File: config.mk
export PLATFORM = ihp-sg13g2
export DESIGN_NAME = appliance_cmd_scheduler_flat
export DESIGN_NICKNAME = d
export VERILOG_FILES = /design/src/rtl/appliance_cmd_scheduler_if.sv /design/src/rtl/appliance_cmd_scheduler.sv /design/src/flat_wrapper.sv
export SDC_FILE = /design/constraint.sdc
export NUM_CORES = 1
export LEC_CHECK = 0
export BUFFER_PORTS_ARGS = -buffer_cell sg13g2_buf_4
export CAP_MARGIN = 20
export CORE_AREA = 20 20 83 86
export DETAILED_ROUTE_END_ITERATION = 12
export DIE_AREA = 0 0 103 106
export GPL_TIMING_DRIVEN = 1
export PLACE_DENSITY = 0.61
export SLEW_MARGIN = 40
export SYNTH_ARGS = -nofsm -noshare
export SYNTH_HDL_FRONTEND = slang
export SYNTH_SLANG_ARGS = --single-unit
File: constraint.sdc
create_clock -name clk -period 2.05 [get_ports clk]
set_input_delay 0.1025 -clock clk [delete_from_list [all_inputs] [get_ports clk]]
set_output_delay 0.1025 -clock clk [all_outputs]
set_load 0.005 [all_outputs]
File: src/rtl/appliance_cmd_scheduler_if.sv
// Request/command bundle between the request source and the appliance scheduler.
// drop exists only when PENDING_TIMEOUT_EN is defined.
interface appliance_cmd_scheduler_if;
  logic [4:0] on_req;
  logic [4:0] off_req;
  logic       fridge_cmd;
  logic       oven_cmd;
  logic       coffee_maker_cmd;
  logic       washer_cmd;
  logic       dishwasher_cmd;
  logic [4:0] pending;
  logic [2:0] active_count;
  logic       busy;
`ifdef PENDING_TIMEOUT_EN
  logic [4:0] drop;
`endif

  modport master (
`ifdef PENDING_TIMEOUT_EN
    input  drop,
`endif
    output on_req, off_req,
    input  fridge_cmd, oven_cmd, coffee_maker_cmd, washer_cmd, dishwasher_cmd,
    input  pending, active_count, busy
  );

  modport slave (
`ifdef PENDING_TIMEOUT_EN
    output drop,
`endif
    input  on_req, off_req,
    output fridge_cmd, oven_cmd, coffee_maker_cmd, washer_cmd, dishwasher_cmd,
    output pending, active_count, busy
  );
endinterface

File: src/rtl/appliance_cmd_scheduler.sv
// Power-budgeted, staggered turn-on scheduler for five appliance command levels.
// Optional macro PENDING_TIMEOUT_EN adds per-appliance pending age-out with drop pulses.
module appliance_cmd_scheduler #(
  parameter int MAX_ACTIVE     = 2,
  parameter int STAGGER_CYCLES = 4,
  parameter int TIMEOUT_CYCLES = 64
) (
  input  logic                       clk,
  input  logic                       rst,
  appliance_cmd_scheduler_if.slave   bus
);
  localparam int         CW    = (STAGGER_CYCLES > 1) ? $clog2(STAGGER_CYCLES) : 1;
  localparam logic [2:0] MAX_A = 3'(MAX_ACTIVE);

  typedef enum logic {IDLE, HOLDOFF} state_t;

  state_t          state;
  logic [CW-1:0]   stag_cnt;
  logic            busy_q;
  logic [4:0]      cmd;
  logic [4:0]      pending_q;
  logic [4:0]      set_vec;
  logic [4:0]      grant_vec;
  logic [4:0]      timeout_vec;
  logic [2:0]      active_cnt;
  logic            grant_ok;

  always_comb begin
    active_cnt = 3'd0;
    for (int i = 0; i < 5; i++) begin
      active_cnt = active_cnt + {2'b00, cmd[i]};
    end
  end

  // Budget is judged on the pre-edge cmd, so a same-cycle off never frees a slot early.
  always_comb begin
    grant_ok  = (state == IDLE) && (pending_q != 5'd0) && (active_cnt < MAX_A);
    grant_vec = grant_ok ? (pending_q & 5'(~pending_q + 5'd1)) : 5'd0;
    set_vec   = bus.on_req & ~cmd & ~pending_q;
  end

  always_ff @(posedge clk or posedge rst) begin
    if (rst) begin
      state    <= IDLE;
      stag_cnt <= '0;
      busy_q   <= 1'b0;
    end else begin
      case (state)
        IDLE: begin
          if (grant_ok) begin
            state    <= HOLDOFF;
            stag_cnt <= CW'(STAGGER_CYCLES - 1);
            busy_q   <= 1'b1;
          end
        end
        HOLDOFF: begin
          if (stag_cnt == '0) begin
            state  <= IDLE;
            busy_q <= 1'b0;
          end else begin
            stag_cnt <= stag_cnt - 1'b1;
          end
        end
        default: begin
          state  <= IDLE;
          busy_q <= 1'b0;
        end
      endcase
    end
  end

  // off_req beats both a grant and a new request on the same bit.
  always_ff @(posedge clk or posedge rst) begin
    if (rst) begin
      cmd       <= 5'd0;
      pending_q <= 5'd0;
    end else begin
      cmd       <= (cmd | grant_vec) & ~bus.off_req;
      pending_q <= (pending_q | set_vec) & ~grant_vec & ~timeout_vec & ~bus.off_req;
    end
  end

`ifdef PENDING_TIMEOUT_EN
  localparam int AW = $clog2(TIMEOUT_CYCLES + 1);

  logic [AW-1:0] age [5];
  logic [4:0]    drop_q;

  always_comb begin
    for (int i = 0; i < 5; i++) begin
      timeout_vec[i] = pending_q[i] && (age[i] == AW'(TIMEOUT_CYCLES - 1));
    end
  end

  always_ff @(posedge clk or posedge rst) begin
    if (rst) begin
      for (int i = 0; i < 5; i++) begin
        age[i] <= '0;
      end
      drop_q <= 5'd0;
    end else begin
      for (int i = 0; i < 5; i++) begin
        if (set_vec[i]) begin
          age[i] <= '0;
        end else if (pending_q[i]) begin
          age[i] <= age[i] + 1'b1;
        end
      end
      drop_q <= timeout_vec & ~grant_vec & ~bus.off_req;
    end
  end

  assign bus.drop = drop_q;
`else
  assign timeout_vec = 5'd0;
`endif

  assign bus.fridge_cmd       = cmd[0];
  assign bus.oven_cmd         = cmd[1];
  assign bus.coffee_maker_cmd = cmd[2];
  assign bus.washer_cmd       = cmd[3];
  assign bus.dishwasher_cmd   = cmd[4];
  assign bus.pending          = pending_q;
  assign bus.active_count     = active_cnt;
  assign bus.busy             = busy_q;
endmodule

File: src/flat_wrapper.sv
// flat-port wrapper written by rule: the top's interface ports become plain ports
module appliance_cmd_scheduler_flat 
#(
  parameter int MAX_ACTIVE     = 2,
  parameter int STAGGER_CYCLES = 4,
  parameter int TIMEOUT_CYCLES = 64
)
  (clk, rst, bus_on_req, bus_off_req, bus_fridge_cmd, bus_oven_cmd, bus_coffee_maker_cmd, bus_washer_cmd, bus_dishwasher_cmd, bus_pending, bus_active_count, bus_busy);
  appliance_cmd_scheduler_if bus_i ();
  input  logic clk;
  input  logic rst;
  input wire logic [$bits(bus_i.on_req)-1:0] bus_on_req;
  input wire logic [$bits(bus_i.off_req)-1:0] bus_off_req;
  output wire logic [$bits(bus_i.fridge_cmd)-1:0] bus_fridge_cmd;
  output wire logic [$bits(bus_i.oven_cmd)-1:0] bus_oven_cmd;
  output wire logic [$bits(bus_i.coffee_maker_cmd)-1:0] bus_coffee_maker_cmd;
  output wire logic [$bits(bus_i.washer_cmd)-1:0] bus_washer_cmd;
  output wire logic [$bits(bus_i.dishwasher_cmd)-1:0] bus_dishwasher_cmd;
  output wire logic [$bits(bus_i.pending)-1:0] bus_pending;
  output wire logic [$bits(bus_i.active_count)-1:0] bus_active_count;
  output wire logic [$bits(bus_i.busy)-1:0] bus_busy;
  assign bus_i.on_req = bus_on_req;
  assign bus_i.off_req = bus_off_req;
  assign bus_fridge_cmd = bus_i.fridge_cmd;
  assign bus_oven_cmd = bus_i.oven_cmd;
  assign bus_coffee_maker_cmd = bus_i.coffee_maker_cmd;
  assign bus_washer_cmd = bus_i.washer_cmd;
  assign bus_dishwasher_cmd = bus_i.dishwasher_cmd;
  assign bus_pending = bus_i.pending;
  assign bus_active_count = bus_i.active_count;
  assign bus_busy = bus_i.busy;
  appliance_cmd_scheduler #(.MAX_ACTIVE(MAX_ACTIVE), .STAGGER_CYCLES(STAGGER_CYCLES), .TIMEOUT_CYCLES(TIMEOUT_CYCLES)) u_core (.clk(clk), .rst(rst), .bus(bus_i));
endmodule
==> flow_summary.yaml, run 1 <==
timing:
  finalSetupViolations: 0
  max_slew_margin_pct: 91.1
  fmax_ghz: 0.866
  fin_ws_ps: 895
  fin_skew_ps: 5.14
  drv_fanout: 0
  report.final.hold_viol_count: 0
  final.setup.tns_ps: 0
  slew_viol_final: 0
  rsz0062_at_grt: "false"
  hold_ws_ps: 37.6
  fin_crit_sh_pct: 56.3
  period_needed_ps: 1150
  max_slew.worst_pin.slew_ps: 224
worst_setup_path:
  cpLargestDelayFamily: "compound AO/OA/AOI/OAI gates"
  rr_startpoint: "u_core.cmd[4]"
  critPathRequiredTime_ps: 1950
  r2r-end: "u_core.stag_cnt[0]"
  crit_path_top_delay_cell: "dfrbpq_1"
  r2r_slack_ps: 920
  path_max_fanout: 8
  worst_ep_arrival_time_ps: 1050
  reg2reg_depth: 4
  cp.buffers_inverters: 1
  cpPeakStageDelay_ps: 260
  endpoint_kind: "primary output"
  cp-start-kind: "flip-flop"
  path_cells: "o21ai_1 -> a21oi_1 -> or2_1 -> nor2_1 -> buf_4"
  crit_type: "flip-flop to primary output"
global_routing:
  grt-ovfl-total: 0
  antenna_found_initial: 0
  grt_max_degree: 9
  track_usage_pct: 3.99
  grt_pass1_vias: 760
  grt_pass1_wl_um: 4720
die:
  dieArea_um2: 10900
  nWellTaps: 0
  die_h_um: 106
  rows: 16
  die_w_um: 103
  ios: 26
  core_um2: 3770
  start_util_pct: 36.3
placement:
  port_buffers: 25
  dp_hpwl_um: 2290
  dpl-instance-area_um2: 1740
  routabilityCongestion: 0.493
  dp_slack_ps: 968
synthesis:
  synth_nets: 99
  avgSynthCellArea_um2: 15.8
  syn-instance-count: 87
  ys_seq_elements: 14
  synthDistinctLibCells: 21
  synth_area_leaders: "dfrbpq_1 (50%), o21ai_1 (5.3%), inv_1 (4.8%)"
  yosys.area.top_type: "dfrbpq_1"
  yosysSeqAreaShare_pct: 50.0
  yosys_warnings: 1
  syn-cell-area_um2: 1370
  yosysTopAreaCellShare_pct: 50.0
final_layout:
  multiInputGateArea_um2: 621
  nets: 130
  nFillCells: 231
  mostFrequentLayoutCells: "buf_4 (25), dfrbpq_1 (14), inv_1 (12)"
  final_common_cell: "buf_4"
  final_core_util_pct: 46.9
  regArea_um2: 686
  drive_above_1_share_pct: 27.6
  diodes: 0
  fin_area_um2: 1770
  syn2layout_area_growth_pct: 29.0
pwr:
  comb_power_share_pct: 30.1
  powerDensity_nw_per_um2: 471
  switching_share_pct: 27.0
  switchingPower_uw: 225
  power_frac_clock_pct: 10.2
  p_leak_nw: 136
  seq_power_share_pct: 59.7
  peakVddDrop_mv: 5.91
  p_int_uw: 609
drt:
  ant_nets: 0
  drc: 0
  viasPerCell: 6.16
  wl_per_cell_um: 24.8
  vias: 715
  drtIter0Drc: 62
  wl_um: 2870
  dr.pass1.iters: 4
clock_network:
  numCtsBuffers: 3
  cts.sinks: 14
  clock_path_buffers: 2
  htreeDepth: 1
  root_buffer: "buf_2"
  post-cts-setup-buffer-count: 0
  cts_resized: 0
  clkLatencyLatePin_ps: 180
  clkSlewWorstSetupHoldPaths_ps: 80
  cts_tree: "done"
  holdBufCountCts: 0
worst_hold_path:
  holdPathEnd: "u_core.cmd[2]"
  whs_path_depth: 2
  min_from: "bus_off_req[2]"
  min_path_type: "input pin to flip-flop"
status:
  outcome: "finished, final reports clean"
run:
  cap_viol_max_count: 0
[how the worst max path moves through the flow]
stage | from | to | cells past startpoint
after detailed placement | u_core.cmd[4] | u_core.stag_cnt[0] | 4
after CTS | u_core.cmd[3] | bus_active_count[1] | 5
after global placement | u_core.cmd[3] | u_core.stag_cnt[0] | 4
final | u_core.cmd[4] | bus_active_count[1] | 5
after floorplan | u_core.cmd[3] | u_core.bus.busy | 4
after global routing | u_core.cmd[4] | bus_active_count[1] | 5
[state kept, by name, summed over array words and instances (netlist names)]
signal,count
u_core.cmd,5
u_core.bus.busy,1
u_core.bus.pending,5
u_core.state,1
u_core.stag_cnt,2
[per-stage QoR]
step                      total power, mW  instances
after floorplan                     0.636         87
after global placement              0.754        113
after detailed placement            0.758        113
after CTS                           0.841        116
after global routing                0.880        116
final                               0.834        116
[power groups by stage]
stage          combinational [mW]  sequential (mW)  clock (mW)
2_1_floorplan               0.142            0.494           0
3_3_place_gp                0.250            0.504           0
3_5_place_dp                0.252            0.506           0
4_1_cts                     0.256            0.497      0.0880
5_1_grt                     0.281            0.503      0.0963
6_report                    0.251            0.498      0.0850
[per-layer routing]
layer | GRT usage [%] | wire [µm]
Metal2 | 10.3 | 1480
Metal5 | 0 | 0
Metal3 | 6.29 | 1350
Metal4 | 0 | 48
[area by class of cell]
type                    count  area share [%]
multi-input cells          61            35.1
inverters                  12            3.69
repair buffers             26            20.9
flip-flops and latches     14            38.8
clock buffers               3            1.54
[synth_stat cells]
library cell   n
nand3b_1       1
or3_1          1
nor3_1         2
a21oi_1        7
a21o_1         3
nor2_1         6
nand2b_1       2
a221oi_1       4
nand2_1        9
or3_2          1
or2_1          3
and4_2         1
o21ai_1        8
xnor2_1        4
inv_1         12
a22oi_1        2
or4_1          1
dfrbpq_1      14
a21oi_2        2
nor2b_1        1
nand3_1        3
[worst register-to-register path, delay by kind of cell, from the launching register on]
family / cells / stage delay [ps]
AOI/OAI and AO/OA: 3 / 460
DFF: 1 / 260
and+or+nand+nor: 1 / 280
[cells by family (layout without fill, tap and decap cells)]
family	count (synthesis)	in the layout	synth area share [%]
XOR/XNOR	4	4	4.23
flip-flops	14	14	50.0
AO/OA/AOI/OAI	26	26	20.6
buffers and inverters	12	41	4.76
AND/OR/NAND/NOR	31	31	20.4
(Power assumes the default switching activity.)
==> run 2, diff against run 1 <==
--- a/config.mk
+++ b/config.mk
@@ -5,6 +5,7 @@
 export SDC_FILE = /design/constraint.sdc
 export NUM_CORES = 1
 export LEC_CHECK = 0
+export ABC_AREA = 1
 export BUFFER_PORTS_ARGS = -buffer_cell sg13g2_buf_4
 export CAP_MARGIN = 20
 export CORE_AREA = 20 20 83 86
==> constraint.sdc (replaced) <==
create_clock -name clk -period 1.15 [get_ports clk]
set_input_delay 0.0575 -clock clk [delete_from_list [all_inputs] [get_ports clk]]
set_output_delay 0.0575 -clock clk [all_outputs]
set_load 0.005 [all_outputs]
==> run 2 against run 1 <==
- flip-flop and latch count stayed put
- synthesized area is 0.53% lower
- critical endpoint is now u_core.bus.busy
- non-clock buffer count is 22 higher
- highest routed layer unchanged
- via count is 5.3% higher
- die area stayed put
- critical path depth is 5 higher
- the run now ends with setup timing unresolved
- largest power group unchanged
- core utilization is 5.5 points higher
- worst hold slack worse by 25 ps
- sequential power is 74% higher
- cell count is 20% higher
==> flow_summary.yaml, run 2 <==
status:
  outcome: "complete, but fails checks"
  violations: "setup timing"
clock_network:
  clkLatencyLatePin_ps: 170
  numCtsBuffers: 3
  cts.sinks: 14
  htreeDepth: 1
  clock_path_buffers: 2
  cts_tree: "done"
  root_buffer: "buf_2"
  clkSlewWorstSetupHoldPaths_ps: 80
timing:
  fin_crit_sh_pct: 105
  period_needed_ps: 1210
  finalSetupViolations: 14
  slew_viol_final: 0
  drv_fanout: 0
  fin_skew_ps: 5.98
  rsz0062_at_grt: "true"
  fmax_ghz: 0.824
  max_slew_margin_pct: 92.5
  report.final.hold_viol_count: 0
  max_slew.worst_pin.slew_ps: 188
  final.setup.tns_ps: -449
  fin_ws_ps: -63.1
global_routing:
  grt_busiest_layer: "Metal2"
  grtUsagemetal2_pct: 11.4
  grtUsagemetal3_pct: 5.53
  antenna_found_initial: 0
  track_usage_pct: 4.00
  grt-ovfl-total: 0
  grt_util_metal4_pct: 0
  grt_pass1_wl_um: 4800
  grt_pass1_vias: 789
  grt_max_degree: 9
synthesis:
  synthDistinctLibCells: 19
  synth.most_common_cell: "dfrbpq_1"
  synth-main-ff-cell: "dfrbpq_1"
  yosysSeqAreaShare_pct: 50.3
  syn-instance-count: 89
  yosys_warnings: 1
  syn-cell-area_um2: 1360
  ys_seq_elements: 14
  yosysTopAreaCellShare_pct: 50.3
  synth_nets: 101
  yosys.area.top_type: "dfrbpq_1"
  synth_common_cells: "dfrbpq_1 (14), inv_1 (12), nand2_1 (12)"
  avgSynthCellArea_um2: 15.3
  synth_area_leaders: "dfrbpq_1 (50%), a21oi_1 (7.3%), nand2_1 (6.4%)"
pwr:
  powerDensity_nw_per_um2: 727
  p_leak_nw: 125
  finalPower_mw: 1.44
  peakVddDrop_mv: 7.80
drt:
  vias: 753
  viasPerCell: 5.42
  wl_um: 2960
  ant_nets: 0
  dr.pass1.iters: 4
  drc: 0
  drtIter0Drc: 23
  wl_per_cell_um: 21.3
worst_setup_path:
  rr_startpoint: "u_core.cmd[0]"
  r2r-end: "u_core.bus.busy"
  worst_ep_arrival_time_ps: 1240
  crit_type: "flip-flop to flip-flop"
  r2r_slack_ps: -60
  cp-start-kind: "flip-flop"
  path_max_fanout: 6
  reg2reg_depth: 10
  endpoint_kind: "flip-flop"
  critPathRequiredTime_ps: 1180
die:
  core_um2: 3770
  ios: 26
  start_util_pct: 36.2
  rows: 16
  dieArea_um2: 10900
  nWellTaps: 0
  die_w_um: 103
  die_h_um: 106
final_layout:
  nFillCells: 219
  final_common_cell: "buf_4"
  syn2layout_area_growth_pct: 44.8
  final_cells: 139
  final_core_util_pct: 52.4
  mostFrequentLayoutCells: "buf_4 (25), buf_1 (14), inv_1 (12), dfrbpq_1 (12), a21oi_1 (11)"
  diodes: 0
  nets: 153
  fin_area_um2: 1980
  drive_above_1_share_pct: 36.0
placement:
  dp_hpwl_um: 2310
  routabilityCongestion: 0.499
  port_buffers: 25
  dpl-instance-area_um2: 1740
  dp_cells: 118
worst_hold_path:
  min_path_type: "input pin to flip-flop"
  whs_path_depth: 2
  min_from: "bus_off_req[2]"
  holdPathEnd: "u_core.cmd[2]"
run:
  cap_viol_max_count: 0
==> run 2: changes by cell type after synthesis, moves of 3 or more <==
cell,previous run,this run
or2_1,3,0
xnor2_1,4,0
a221oi_1,4,0
a21o_1,3,0
nand2_2,0,6
a21oi_1,7,11
and2_1,0,6
nand2_1,9,12
nand4_1,0,6
o21ai_1,8,3
==> run 2: repair_timing <==
| item | in CTS | in global routing |
|---|---|---|
| pin swaps | 8 | 5 |
| resized for setup | 7 | 1 |
| endpoints found under the hold margin | 1 | 3 |
| hold buffers | 1 | 3 |
| setup buffers | 11 | 3 |
| setup endpoints to repair | 11 | 17 |
==> run 2: how the worst max path moves through the flow <==
stage             startpoint             endpoint  slack (ps)
3_5_place_dp   u_core.cmd[0]        u_core.cmd[2]           3
3_3_place_gp   u_core.cmd[0]        u_core.cmd[0]          20
5_1_grt        u_core.cmd[1]  bus_active_count[2]        -180
6_report       u_core.cmd[0]      u_core.bus.busy         -60
4_1_cts        u_core.cmd[0]  bus_active_count[2]         -20
2_1_floorplan  u_core.cmd[0]   u_core.stag_cnt[0]         150
==> run 2: kinds of logic after synthesis <==
family	after synthesis	synth area share, %
XOR/XNOR	1	1.06
flip-flops	14	50.3
AND/OR/NAND/NOR	44	30.5
buffers and inverters	15	8.11
AO/OA/AOI/OAI	15	10.1
==> run 2: power by group <==
part,switching (mW),internal (mW)
registers,0.0618,0.805
logic,0.197,0.229
clock network,0.0907,0.0526
==> run 2: stage by stage <==
stage / setup WS [ps] / hold slack, ps
5_1_grt: -183 / 4.59
4_1_cts: -21.9 / 2.33
6_report: -63.1 / 12.5
3_5_place_dp: 2.85 / 188
3_3_place_gp: 24.1 / 189
2_1_floorplan: 148 / 110
==> run 2: worst max-delay path, stage by stage, from the launching register on <==
cell and delay, ps:
dfrbpq_2 230, inv_4 30, nand2_2 40, nand3_1 130, nand3_1 100, buf_1 90
nand2_2 50, nand2_2 60, buf_8 90, nand3_1 130, a22oi_1 130
==> run 2: cell type report <==
| type | instances | area (µm²) | share of cell area, % |
|---|---|---|---|
| Clock buffer | 3 | 27.2 | 1.38 |
| Timing Repair Buffer | 48 | 590 | 29.8 |
| Sequential cell | 14 | 689 | 34.9 |
| Multi-Input combinational cell | 60 | 582 | 29.5 |
| Inverter | 14 | 87.1 | 4.41 |
==> run 2: routing by layer <==
metal,routed length (µm),share of wire (%)
Metal3,1170,39
Metal4,21,0.71
Metal2,1770,60
Metal5,0,0
